**src/rtl/mips_cpu_mem_pkg.sv**
```systemverilog
// Shared types for the MIPS CPU-side memory controller: access sizes,
// controller states and the registered request record.
package mips_cpu_mem_pkg;

  typedef enum logic [1:0] {
    SIZE_BYTE = 2'b00,
    SIZE_HALF = 2'b01,
    SIZE_WORD = 2'b10
  } mem_size_t;

  typedef enum logic [1:0] {
    IDLE,
    BUS,
    CAPTURE,
    DONE
  } mem_ctrl_state_t;

  // Size is kept as raw bits so the illegal encoding 2'b11 can be held as-is.
  typedef struct packed {
    logic        write;
    logic [1:0]  size;
    logic        sign_ext;
    logic [31:0] addr;
    logic [31:0] wdata;
  } mem_req_t;

  function automatic logic size_legal(input logic [1:0] size);
    return size != 2'b11;
  endfunction

endpackage

```
**src/rtl/mips_cpu_mem_lane_align.sv**
```systemverilog
// Combinational lane steering for one 32-bit bus beat: byte enables,
// replicated store data, alignment check and load-data extraction/extension.
module mips_cpu_mem_lane_align
  import mips_cpu_mem_pkg::*;
(
  input  logic [1:0]  size,
  input  logic [1:0]  lane,
  input  logic        sign_ext,
  input  logic [31:0] wdata,
  input  logic [31:0] readdata,
  output logic [3:0]  byteenable,
  output logic [31:0] writedata,
  output logic        misaligned,
  output logic [31:0] rdata
);

  logic [31:0] shifted;

  // Decode lanes, replicate store data and right-justify/extend load data.
  always_comb begin
    // NOTE: every output gets a default first so no path leaves one unassigned (no latch).
    byteenable = '0;
    writedata  = '0;
    misaligned = 1'b0;
    rdata      = '0;
    shifted    = readdata >> {lane, 3'b000};
    case (size)
      SIZE_BYTE: begin
        byteenable = 4'b0001 << lane;
        writedata  = {4{wdata[7:0]}};
        rdata      = {{24{sign_ext & shifted[7]}}, shifted[7:0]};
      end
      SIZE_HALF: begin
        byteenable = 4'b0011 << lane;
        writedata  = {2{wdata[15:0]}};
        misaligned = lane[0];
        rdata      = {{16{sign_ext & shifted[15]}}, shifted[15:0]};
      end
      SIZE_WORD: begin
        byteenable = 4'b1111;
        writedata  = wdata;
        misaligned = |lane;
        rdata      = shifted;
      end
      default: ;
    endcase
  end

endmodule

```
**src/rtl/mips_cpu_mem_ctrl.sv**
```systemverilog
// CPU-side memory controller: turns one load/store request into a single
// aligned Avalon-style transaction and returns an extended result or error.
// Optional: define MEM_CTRL_TIMEOUT_EN to abort a BUS phase stalled for
// TIMEOUT_CYCLES cycles with an error response.
module mips_cpu_mem_ctrl
  import mips_cpu_mem_pkg::*;
#(
  parameter int unsigned TIMEOUT_CYCLES = 256
) (
  input  logic        clk,
  input  logic        reset,
  input  logic        req_valid,
  output logic        req_ready,
  input  logic        req_write,
  input  logic [1:0]  req_size,
  input  logic        req_signed,
  input  logic [31:0] req_addr,
  input  logic [31:0] req_wdata,
  output logic        resp_valid,
  output logic        resp_err,
  output logic [31:0] resp_rdata,
  output logic [31:0] avm_address,
  output logic        avm_read,
  output logic        avm_write,
  output logic [3:0]  avm_byteenable,
  output logic [31:0] avm_writedata,
  input  logic        avm_waitrequest,
  input  logic [31:0] avm_readdata
);

  mem_ctrl_state_t state_q, state_d;
  mem_req_t        req_q;
  logic            err_q;
  logic [31:0]     rdata_q;

  logic        in_idle, in_bus, req_take, req_bad, timeout;
  logic [1:0]  al_size, al_lane;
  logic [3:0]  al_ben;
  logic [31:0] al_wd, al_rdata;
  logic        al_misaligned;

  assign in_idle  = (state_q == IDLE);
  assign in_bus   = (state_q == BUS);
  assign req_take = in_idle & req_valid;

  // The alignment check needs the live request in IDLE; later phases use the held copy.
  assign al_size = in_idle ? req_size      : req_q.size;
  assign al_lane = in_idle ? req_addr[1:0] : req_q.addr[1:0];
  assign req_bad = al_misaligned | ~size_legal(req_size);

  mips_cpu_mem_lane_align u_lane_align (
    .size       (al_size),
    .lane       (al_lane),
    .sign_ext   (req_q.sign_ext),
    .wdata      (req_q.wdata),
    .readdata   (avm_readdata),
    .byteenable (al_ben),
    .writedata  (al_wd),
    .misaligned (al_misaligned),
    .rdata      (al_rdata)
  );

`ifdef MEM_CTRL_TIMEOUT_EN
  localparam int unsigned CNT_W = (TIMEOUT_CYCLES > 1) ? $clog2(TIMEOUT_CYCLES) : 1;
  logic [CNT_W-1:0] wait_cnt_q;

  // Count stalled BUS cycles; restarts with every newly taken request.
  always_ff @(posedge clk or posedge reset) begin
    if (reset)                         wait_cnt_q <= '0;
    else if (req_take)                 wait_cnt_q <= '0;
    else if (in_bus && avm_waitrequest) wait_cnt_q <= wait_cnt_q + 1'b1;
  end

  assign timeout = in_bus & avm_waitrequest & (wait_cnt_q == CNT_W'(TIMEOUT_CYCLES - 1));
`else
  assign timeout = 1'b0;
`endif

  // State register; async reset drops the bus strobes immediately.
  always_ff @(posedge clk or posedge reset) begin
    // NOTE: non-blocking assignments so every register samples pre-edge values.
    if (reset) state_q <= IDLE;
    else       state_q <= state_d;
  end

  // Next-state logic for the IDLE -> BUS -> (CAPTURE) -> DONE sequence.
  always_comb begin
    state_d = state_q;
    case (state_q)
      IDLE:    if (req_valid) state_d = req_bad ? DONE : BUS;
      BUS: begin
        if (timeout)               state_d = DONE;
        else if (!avm_waitrequest) state_d = req_q.write ? DONE : CAPTURE;
      end
      CAPTURE: state_d = DONE;
      DONE:    state_d = IDLE;
      default: state_d = IDLE;
    endcase
  end

  // Request hold register and response result registers.
  always_ff @(posedge clk or posedge reset) begin
    if (reset) begin
      req_q   <= '0;
      err_q   <= 1'b0;
      rdata_q <= '0;
    end else if (req_take) begin
      req_q   <= '{write: req_write, size: req_size, sign_ext: req_signed,
                   addr: req_addr, wdata: req_wdata};
      err_q   <= req_bad;
      rdata_q <= '0;
    end else if (timeout) begin
      err_q   <= 1'b1;
    end else if (state_q == CAPTURE) begin
      rdata_q <= al_rdata;
    end
  end

  assign req_ready      = in_idle;
  assign avm_read       = in_bus & ~req_q.write;
  assign avm_write      = in_bus &  req_q.write;
  assign avm_address    = in_bus ? {req_q.addr[31:2], 2'b00} : '0;
  assign avm_byteenable = in_bus ? al_ben : '0;
  assign avm_writedata  = avm_write ? al_wd : '0;
  assign resp_valid     = (state_q == DONE);
  assign resp_err       = resp_valid & err_q;
  assign resp_rdata     = resp_valid ? rdata_q : '0;

endmodule

```
**config.mk**
```make
export PLATFORM = asap7
export DESIGN_NAME = mips_cpu_mem_ctrl
export DESIGN_NICKNAME = d
export VERILOG_FILES = /design/src/rtl/mips_cpu_mem_pkg.sv /design/src/rtl/mips_cpu_mem_lane_align.sv /design/src/rtl/mips_cpu_mem_ctrl.sv
export SDC_FILE = /design/constraint.sdc
export NUM_CORES = 1
export LEC_CHECK = 0
export BUFFER_PORTS_ARGS = -buffer_cell BUFx3_ASAP7_75t_R
export CAP_MARGIN = 20
export CORE_MARGIN = 1
export CORE_UTILIZATION = 30
export CORNER = WC
export CTS_CLUSTER_SIZE = 8
export DETAILED_ROUTE_END_ITERATION = 16
export GPL_TIMING_DRIVEN = 0
export SYNTH_ARGS = -nofsm -noshare
export SYNTH_HDL_FRONTEND = slang
export SYNTH_HIERARCHICAL = 1
export SYNTH_MINIMUM_KEEP_SIZE = 0
export SYNTH_SLANG_ARGS = --single-unit
```
**constraint.sdc**
```tcl
# times in ps, capacitances in fF
create_clock -name clk -period 950 [get_ports clk]
set_clock_uncertainty 5 [all_clocks]
set_input_delay 285 -clock clk [delete_from_list [all_inputs] [get_ports clk]]
set_output_delay 285 -clock clk [all_outputs]
set_load 2 [all_outputs]
```
==> impl_metrics.env, run 1 <==
export IMPL_sequentialPowerShare=0.252
export IMPL_synth_cell_area_um2=107.6
export IMPL_setup_viol=0
export IMPL_cp_end_kind="primary output"
export IMPL_sw_frac_of_total=0.4080
export IMPL_yosys_warnings=33
export IMPL_drc=0
export IMPL_fmax_mhz=1087
export IMPL_synthAdderAreaFrac=0
export IMPL_die_y_um=20.93
export IMPL_initial_core_util=0.3055
export IMPL_synth_top_cell_area_share=0.3630
export IMPL_pwr_density_cell_nw_per_um2=6173
export IMPL_insertedDiodeCount=0
export IMPL_synth_xor_xnor_area_share=0
export IMPL_layout_common_cells="BUFx3 (243), DFFASRHQNx1 (103), TIEHIx1 (103)"
export IMPL_rsz0062_at_grt="no"
export IMPL_ctsRootBufferMaster="BUFx4"
export IMPL_dr_pass1_iters=4
export IMPL_cts_inserted_buffers=9
export IMPL_tightest_slew_ps=108.1
export IMPL_p_sw_w=0.0003440
export IMPL_whs_ps=100.9
export IMPL_min_period_ps=920.3
export IMPL_intPower_w=0.0004974
export IMPL_rows=69
export IMPL_cts_sinks=103
export IMPL_vias=7855
export IMPL_fin_nets=1197
export IMPL_boundaryPins=209
export IMPL_drv_slew=0
export IMPL_die_area_um2=438.2
export IMPL_drive_above_1_share=0.5765
export IMPL_cts_tree="done"
export IMPL_status="finished, final reports clean"
export IMPL_hpwl_um=2264
export IMPL_placed_cell_area_um2=135.1
export IMPL_synth_comb_area_leader="simple AND/OR/NAND/NOR gates"
export IMPL_place_congestion=0.5695
export IMPL_grt_overflow=0
export IMPL_synthCells=772
export IMPL_wirelength_um=2800
export IMPL_drv_cap=0
export IMPL_ys_ff_latch=103
export IMPL_synth_compound_area_frac=0.2097
export IMPL_core_um2=352.1
export IMPL_irDropWorstVdd_v=0.001214
export IMPL_yosysSeqAreaShare=0.3630
export IMPL_cpLargestDelayFamily="buffers and inverters"
export IMPL_grt_pass1_wl_um=4203
export IMPL_antenna_left=0
export IMPL_vias_per_cell=6.355
export IMPL_synthSimpleGateAreaFrac=0.2900
export IMPL_crit_fanout=10
export IMPL_grt_total_usage=0.07794
export IMPL_yosys_area_top_type="DFFASRHQNx1"
export IMPL_p_clk_frac=0.064
export IMPL_critical_path_max_stage_delay_ps=119
export IMPL_die_w_um=20.93
export IMPL_cts_clk_slew_worst_paths_ps=52
export IMPL_crit_path_top_delay_cell="DFFASRHQNx1"
export IMPL_clk_path_buf_depth=2
export IMPL_grt_pass1_vias=7346
export IMPL_hp_class="register to register"
export IMPL_cp_start_kind="register"
export IMPL_fin_area_um2=136.6
export IMPL_synth_cell_types=36
export IMPL_wl_per_cell_um=2.265
export IMPL_area_delta_synth_final_pct=26.99
export IMPL_clkLatencyLatePin_ps=101
export IMPL_pwr_share_comb=0.684
export IMPL_drt_iter0_drc=191
export IMPL_path_cells="BUFx12f, NAND2x2, NAND2x1, OA21x2, BUFx6f, INVx3, BUFx6f, AND2x4, BUFx2, AO22x1, AND2x4, BUFx3"
export IMPL_hold_violations=0
export IMPL_min_period_over_period=0.9688
export IMPL_synth_area_per_cell_um2=0.1393
export IMPL_cp_required_ps=660
export IMPL_grt_start_max_net_pins=36
export IMPL_htreeDepth=3
export IMPL_final_common_cell="BUFx3"
export IMPL_path_class="register to primary output"
export IMPL_relSlewSlack=0.6623
export IMPL_leakage_nw=1770
export IMPL_worstPathArrival_ps=630
export IMPL_synth_area_leaders="DFFASRHQNx1 (36%), NAND2x2 (8.3%), OA21x2 (8.0%)"
export IMPL_io_buffers=206
export IMPL_path_buf_inv=6
-- power by group through the flow --
stage | sequential, W | combinational, W | clock [W]
after floorplan | 0.000213 | 0.000465 | 0
after global placement | 0.000218 | 0.000577 | 0
after detailed placement | 0.000218 | 0.000580 | 0
after CTS | 0.000214 | 0.000582 | 0.0000553
after global routing | 0.000217 | 0.000605 | 0.0000581
final | 0.000213 | 0.000576 | 0.0000538
-- synth_stat cells --
cell type    count
AND2x2          61
AND2x4          30
AND3x1           8
AND3x4           1
AND4x1           2
AO21x1          60
AO21x2           1
AO221x1          1
AO22x1          17
AO32x1          32
AO32x2           1
AOI211x1         1
AOI21x1          1
BUFx12f         11
BUFx2           35
BUFx3           36
BUFx4f           4
BUFx6f          14
DFFASRHQNx1    103
INVx1           77
INVx2            1
INVx3            1
INVx4            1
NAND2x1         16
NAND2x2         61
NAND3x2          1
NOR2x1          34
NOR2x2          29
OA211x2         15
OA21x2          84
OAI21x1          3
OR2x2           12
OR3x1            7
OR3x2            9
TIEHIx1          1
TIELOx1          1
-- layout make-up --
cell class / count / area (um2)
tap: 138 / 4.024
clock inverter: 6 / 0.5540
timing repair buffer: 211 / 19.13
sequential: 103 / 39.05
clock buffer: 10 / 0.9914
buffer: 96 / 10.86
tie: 105 / 4.593
multi-input combinational: 487 / 53.74
inverter: 80 / 3.645
fill: 1785 / 215.5
-- kinds of logic after synthesis --
kind of cell / after synthesis
compound gates: 216
simple gates: 271
buf+inv: 180
other cells: 2
flops: 103
-- path summary, 6_finish.rpt --
path	start	to	slack [ps]	depth (start not counted)
worst max-delay path	state_q[0]	avm_writedata[30]	30	12
max in group asynchronous	reset	rdata_q[10]	595	4
worst max register to register	state_q[0]	rdata_q[9]	306	11
worst min register to register	req_q[34]	req_q[34]	101	2
worst min-delay path	req_q[34]	req_q[34]	101	2
min in group asynchronous	reset	req_q[58]	185	2
-- state kept, by name, indices dropped and copies added, names as in the netlist --
signal   cells
err_q        1
req_q       68
rdata_q     32
state_q      2
-- tightest hold or removal path, cell delays in order (launching register included) --
cell	delay (ps)
DFFASRHQNx1	96
NAND2x1	17
OA21x2	24
-- metrics by stage --
stage,setup TNS [ps],total power [W],std cells,setup WS [ps],utilization
2_1_floorplan,0,0.0006784,875,87.71,-
3_3_place_gp,-2425,0.0007945,1219,-34.01,0.3809
3_5_place_dp,-51.03,0.0007975,1222,-19.99,0.3837
4_1_cts,0,0.0008505,1237,4.518,0.3880
5_1_grt,0,0.0008797,1236,1.048,0.3879
6_report,0,0.0008431,1236,29.66,0.3879
-- per-layer routing --
| layer | routed length (um) | track usage | part of all wire |
|---|---|---|---|
| M2 | 1120 | 0.1826 | 0.40 |
| M3 | 1252 | 0.1421 | 0.45 |
| M4 | 275 | 0.03047 | 0.098 |
| M5 | 151 | 0.02943 | 0.054 |
| M6 | 0 | 0 | 0 |
| M7 | 0 | 0 | 0 |
-- repair_timing --
item,4_1_cts,5_1_grt
setup buffers,1,1
hold buffers,0,0
hold endpoints to repair,0,0
pin swaps,0,1
cloned,0,0
gates resized for setup,2,2
setup endpoints to repair,23,5
No activity file was read; power rests on OpenSTA's default activity.
==> run 2: changes to the inputs <==
Settings changed: CTS_BUF_LIST from default to BUFx8_ASAP7_75t_R.
==> impl_metrics.env, run 2 (synthesis gave the netlist of run 1 again) <==
export IMPL_worstPathArrival_ps=636
export IMPL_grt_total_usage=0.07824
export IMPL_wirelength_um=2809
export IMPL_drc=0
export IMPL_path_class="input port to primary output"
export IMPL_path_cells="BUFx3, OA21x2, BUFx4f, INVx2, AND2x2, BUFx2, INVx1, OAI21x1, AND3x1, BUFx3"
export IMPL_reg2reg_to="rdata_q[13]"
export IMPL_m3_length_um=1253
export IMPL_cp_common_cell="BUFx3"
export IMPL_ctsRootBufferMaster="BUFx8"
export IMPL_cts_hold_buf=0
export IMPL_relSlewSlack=0.6668
export IMPL_setup_viol=0
export IMPL_min_period_ps=925.8
export IMPL_hold_violations=0
export IMPL_fin_area_um2=137.2
export IMPL_utilization=0.3898
export IMPL_clk_path_buf_depth=2
export IMPL_rsz0062_at_grt="no"
export IMPL_wl_m4_um=267
export IMPL_min_period_over_period=0.9745
export IMPL_boundaryPins=209
export IMPL_grt_pass1_vias=7342
export IMPL_pre_cts_slack_ps=-19.99
export IMPL_io_buffers=206
export IMPL_cts_inserted_buffers=9
export IMPL_vias_per_cell=6.307
export IMPL_insertedDiodeCount=0
export IMPL_grt_overflow=0
export IMPL_core_um2=352.1
export IMPL_drv_slew=0
export IMPL_fin_cells=1237
export IMPL_crit_path_top_delay_cell="BUFx2"
export IMPL_wl_per_cell_um=2.271
export IMPL_leakage_nw=1785
export IMPL_regMostFlops="req_q"
export IMPL_dr_pass1_iters=3
export IMPL_fillCellCount=1784
export IMPL_placed_cell_area_um2=135.1
export IMPL_pwr_density_cell_nw_per_um2=6242
export IMPL_die_y_um=20.93
export IMPL_clkLatencyLatePin_ps=82
export IMPL_reg2regPathDepth=12
export IMPL_reg_top3="req_q (68), rdata_q (32), state_q (2)"
export IMPL_cp_start_kind="input port"
export IMPL_status="finished, final reports clean"
export IMPL_layout_common_cells="BUFx3 (243), DFFASRHQNx1 (103), TIEHIx1 (103)"
export IMPL_drt_iter0_drc=164
export IMPL_wl_m2_um=1126
export IMPL_fin_nets=1198
export IMPL_irDropWorstVdd_v=0.001360
export IMPL_crit_fanout=10
export IMPL_reg2reg_from="state_q[0]"
export IMPL_place_congestion=0.5695
export IMPL_cts_clk_slew_worst_paths_ps=30
export IMPL_cp_end_kind="primary output"
export IMPL_largest_register_ffs=68
export IMPL_rows=69
export IMPL_grt_start_max_net_pins=36
export IMPL_fmax_mhz=1080
export IMPL_cts_sinks=103
export IMPL_drv_cap=0
export IMPL_antenna_left=0
export IMPL_tightest_slew_ps=106.6
export IMPL_hpwl_um=2264
export IMPL_htreeDepth=3
export IMPL_hp_class="register to register"
export IMPL_cp_required_ps=660
export IMPL_die_w_um=20.93
export IMPL_rrSetupSlack_ps=302
export IMPL_initial_core_util=0.3055
export IMPL_vias=7802
export IMPL_grt_pass1_wl_um=4212
export IMPL_area_delta_synth_final_pct=27.60
export IMPL_final_common_cell="BUFx3"
export IMPL_min_to="req_q[34]"
export IMPL_place_inst=1222
export IMPL_die_area_um2=438.2
export IMPL_hp_start="req_q[34]"
export IMPL_cts_tree="done"
export IMPL_whs_path_depth=2
export IMPL_drive_above_1_share=0.5760
export IMPL_critical_path_max_stage_delay_ps=53
export IMPL_setup_slack_ps=24.19
run 2: repair_timing:
item                       in CTS  in global routing
resized for setup               2                  0
setup buffers                   1                  0
setup endpoints to repair      12                  0
run 2: how the worst max path moves through the flow:
stage	startpoint	end	slack, ps	cells past startpoint
detailed placement	req_size[0]	avm_byteenable[1]	-20	9
global placement	reset	rdata_q[24]	-34	2
finish	req_size[0]	avm_byteenable[0]	24	10
floorplan	req_addr[1]	avm_byteenable[2]	88	8
CTS	req_size[0]	avm_byteenable[0]	19	10
global route	req_size[0]	avm_byteenable[0]	6	10
run 2: layout make-up:
type / count / area (um2) / area share
well taps: 138 / 4.024 / 0.02932
clock buffers: 9 / 1.575 / 0.01147
plain buffers: 98 / 10.96 / 0.07989
flip-flops and latches: 103 / 39.05 / 0.2845
multi-input cells: 487 / 53.74 / 0.3916
tie cells: 105 / 4.593 / 0.03346
clock inverters: 7 / 0.5978 / 0.004356
inverters: 80 / 3.645 / 0.02656
repair buffers: 210 / 19.06 / 0.1389
run 2: stage by stage:
step                      hold slack, ps  power [W]  setup TNS [ps]
after global routing               103.3  0.0008929               0
final                              101.4  0.0008566               0
after detailed placement           101.2  0.0007975          -51.03
after floorplan                    98.57  0.0006784               0
after global placement             101.8  0.0007945           -2425
after CTS                          101.7  0.0008633               0
run 2: power by group:
group	internal (W)	switching (W)	total, W
combinational	0.000316	0.000260	0.000577
sequential	0.000165	0.0000480	0.000214
clock	0.0000283	0.0000378	0.0000661
run 2: metal layers:
metal,vias to the layer above,part of all wire,track usage
M1,3022,-,-
M2,4203,0.40,0.1827
M3,457,0.45,0.1425
M4,120,0.095,0.02806
M5,0,0.057,0.03306
M6,0,0,0
M7,-,0,0
run 2: worst max-delay path, delay by kind of cell:
| family | cells | cell delay, ps |
|---|---|---|
| compound gates | 2 | 52 |
| buf+inv | 6 | 207 |
| simple gates | 2 | 86 |
==> run 3: changes to the inputs <==
Settings changed: CORE_UTILIZATION 30 to 39.
==> impl_metrics.env, run 3 (synthesis gave the netlist of run 1 again) <==
export IMPL_largest_register_ffs=68
export IMPL_wl_m2_um=1015
export IMPL_use_m4=0.03477
export IMPL_dr_pass1_iters=4
export IMPL_cts_sinks=103
export IMPL_insertedDiodeCount=0
export IMPL_leakage_nw=1787
export IMPL_boundaryPins=209
export IMPL_placed_cell_area_um2=134.6
export IMPL_critical_path_max_stage_delay_ps=51
export IMPL_final_common_cell="BUFx3"
export IMPL_wl_per_cell_um=2.173
export IMPL_tightest_slew_ps=115.7
export IMPL_utilization=0.5021
export IMPL_use_m2=0.2077
export IMPL_cts_tree="done"
export IMPL_grt_busiest_layer="M2"
export IMPL_cp_common_cell="BUFx3"
export IMPL_ctsRootBufferMaster="BUFx8"
export IMPL_rsz0062_at_grt="no"
export IMPL_cp_end_kind="primary output"
export IMPL_cts_inserted_buffers=9
export IMPL_setup_slack_ps=30.45
export IMPL_die_y_um=18.61
export IMPL_place_congestion=0.5635
export IMPL_vias=7784
export IMPL_initial_core_util=0.3939
export IMPL_reg_top3="req_q (68), rdata_q (32), state_q (2)"
export IMPL_rows=61
export IMPL_relSlewSlack=0.6383
export IMPL_status="finished, final reports clean"
export IMPL_pwr_density_cell_nw_per_um2=6250
export IMPL_drc=0
export IMPL_fin_nets=1198
export IMPL_layout_common_cells="BUFx3 (243), DFFASRHQNx1 (103), TIEHIx1 (103)"
export IMPL_pre_cts_slack_ps=-11.98
export IMPL_die_w_um=18.61
export IMPL_drv_slew=0
export IMPL_cp_required_ps=660
export IMPL_grt_total_usage=0.09352
export IMPL_die_area_um2=346.2
export IMPL_grt_use_m3=0.1802
export IMPL_path_cells="BUFx3, OA21x2, BUFx4f, INVx2, AND2x2, BUFx2, INVx1, OAI21x1, AND3x1, BUFx3"
export IMPL_fmax_mhz=1087
export IMPL_grt_overflow=0
export IMPL_hold_violations=0
export IMPL_drt_iter0_drc=120
export IMPL_cts_hold_buf=0
export IMPL_path_class="input port to primary output"
export IMPL_grt_pass1_wl_um=4017
export IMPL_hp_class="register to register"
export IMPL_drive_above_1_share=0.5760
export IMPL_min_period_over_period=0.9679
export IMPL_setup_viol=0
export IMPL_cts_clk_slew_worst_paths_ps=31
export IMPL_vias_per_cell=6.375
export IMPL_whs_ps=102.3
export IMPL_clk_path_buf_depth=2
export IMPL_regArea_um2=39.05
export IMPL_core_um2=273.0
export IMPL_area_delta_synth_final_pct=27.46
export IMPL_m3_length_um=1226
export IMPL_antenna_left=0
export IMPL_regMostFlops="req_q"
export IMPL_fin_area_um2=137.1
export IMPL_clkLatencyLatePin_ps=80
export IMPL_fillCellCount=1515
export IMPL_min_period_ps=919.5
export IMPL_grt_pass1_vias=7520
export IMPL_hpwl_um=2124
export IMPL_crit_path_top_delay_cell="BUFx2"
export IMPL_worstPathArrival_ps=630
export IMPL_crit_fanout=10
export IMPL_wl_m4_um=238
export IMPL_io_buffers=206
export IMPL_multi_input_area_um2=53.74
export IMPL_cp_start_kind="input port"
export IMPL_grt_start_max_net_pins=36
export IMPL_irDropWorstVdd_v=0.002631
export IMPL_fin_total_pwr_w=0.0008568
export IMPL_wirelength_um=2653
export IMPL_htreeDepth=3
export IMPL_drv_cap=0
==> run 3: changes by cell type in the layout (fill, tap and decap cells not counted), sizes merged <==
| cell | previous run | this run |
|---|---|---|
| BUF | 317 | 318 |
| INV | 87 | 85 |
| CKINVDC | 0 | 1 |
==> run 3: final timing paths <==
check,from,slack (ps),depth (start not counted),end
worst max-delay path,req_size[0],30,10,avm_byteenable[0]
worst min-delay path,req_q[41],102,2,req_q[41]
worst max register to register,state_q[0],298,12,rdata_q[10]
worst min register to register,req_q[41],102,2,req_q[41]
max in group asynchronous,reset,601,4,rdata_q[10]
min in group asynchronous,reset,206,2,req_q[42]
==> run 3: area by class of cell <==
| cell class | count | share of cell area |
|---|---|---|
| Multi-Input combinational cell | 487 | 0.3920 |
| Sequential cell | 103 | 0.2848 |
| Timing Repair Buffer | 210 | 0.1390 |
| Buffer | 98 | 0.07997 |
| Tie cell | 105 | 0.03350 |
| Inverter | 80 | 0.02659 |
| Tap cell | 122 | 0.02595 |
| Clock buffer | 10 | 0.01276 |
| Clock inverter | 6 | 0.005424 |
==> run 3: where the power goes <==
| group | total, W | internal [W] | leakage, nW | switching [W] |
|---|---|---|---|---|
| combinational | 0.000575 | 0.000316 | 1490 | 0.000258 |
| sequential | 0.000214 | 0.000165 | 256 | 0.0000482 |
| clock | 0.0000677 | 0.0000308 | 41.6 | 0.0000369 |
| total | 0.000857 | 0.000512 | 1790 | 0.000343 |
==> run 3: what timing repair did <==
item	4_1_cts	5_1_grt
endpoints found under the setup margin	12	5
setup buffers	1	0
gates resized for setup	1	1
==> run 3: critical path: cells and delay by family <==
family | cells | cell delay (ps)
simple gates | 2 | 82
buf+inv | 6 | 205
compound gates | 2 | 52
==> run 3: stage by stage <==
stage          instances  TNS, ps
6_report            1221        0
5_1_grt             1221        0
4_1_cts             1223        0
3_5_place_dp        1206   -23.85
3_3_place_gp        1203    -2326
2_1_floorplan        875        0
==> run 3: metal layers <==
metal / part of all wire / up-vias
M1: - / 3022
M2: 0.38 / 4205
M3: 0.46 / 421
M4: 0.090 / 136
M5: 0.065 / 0
M6: 0 / 0
M7: 0 / -
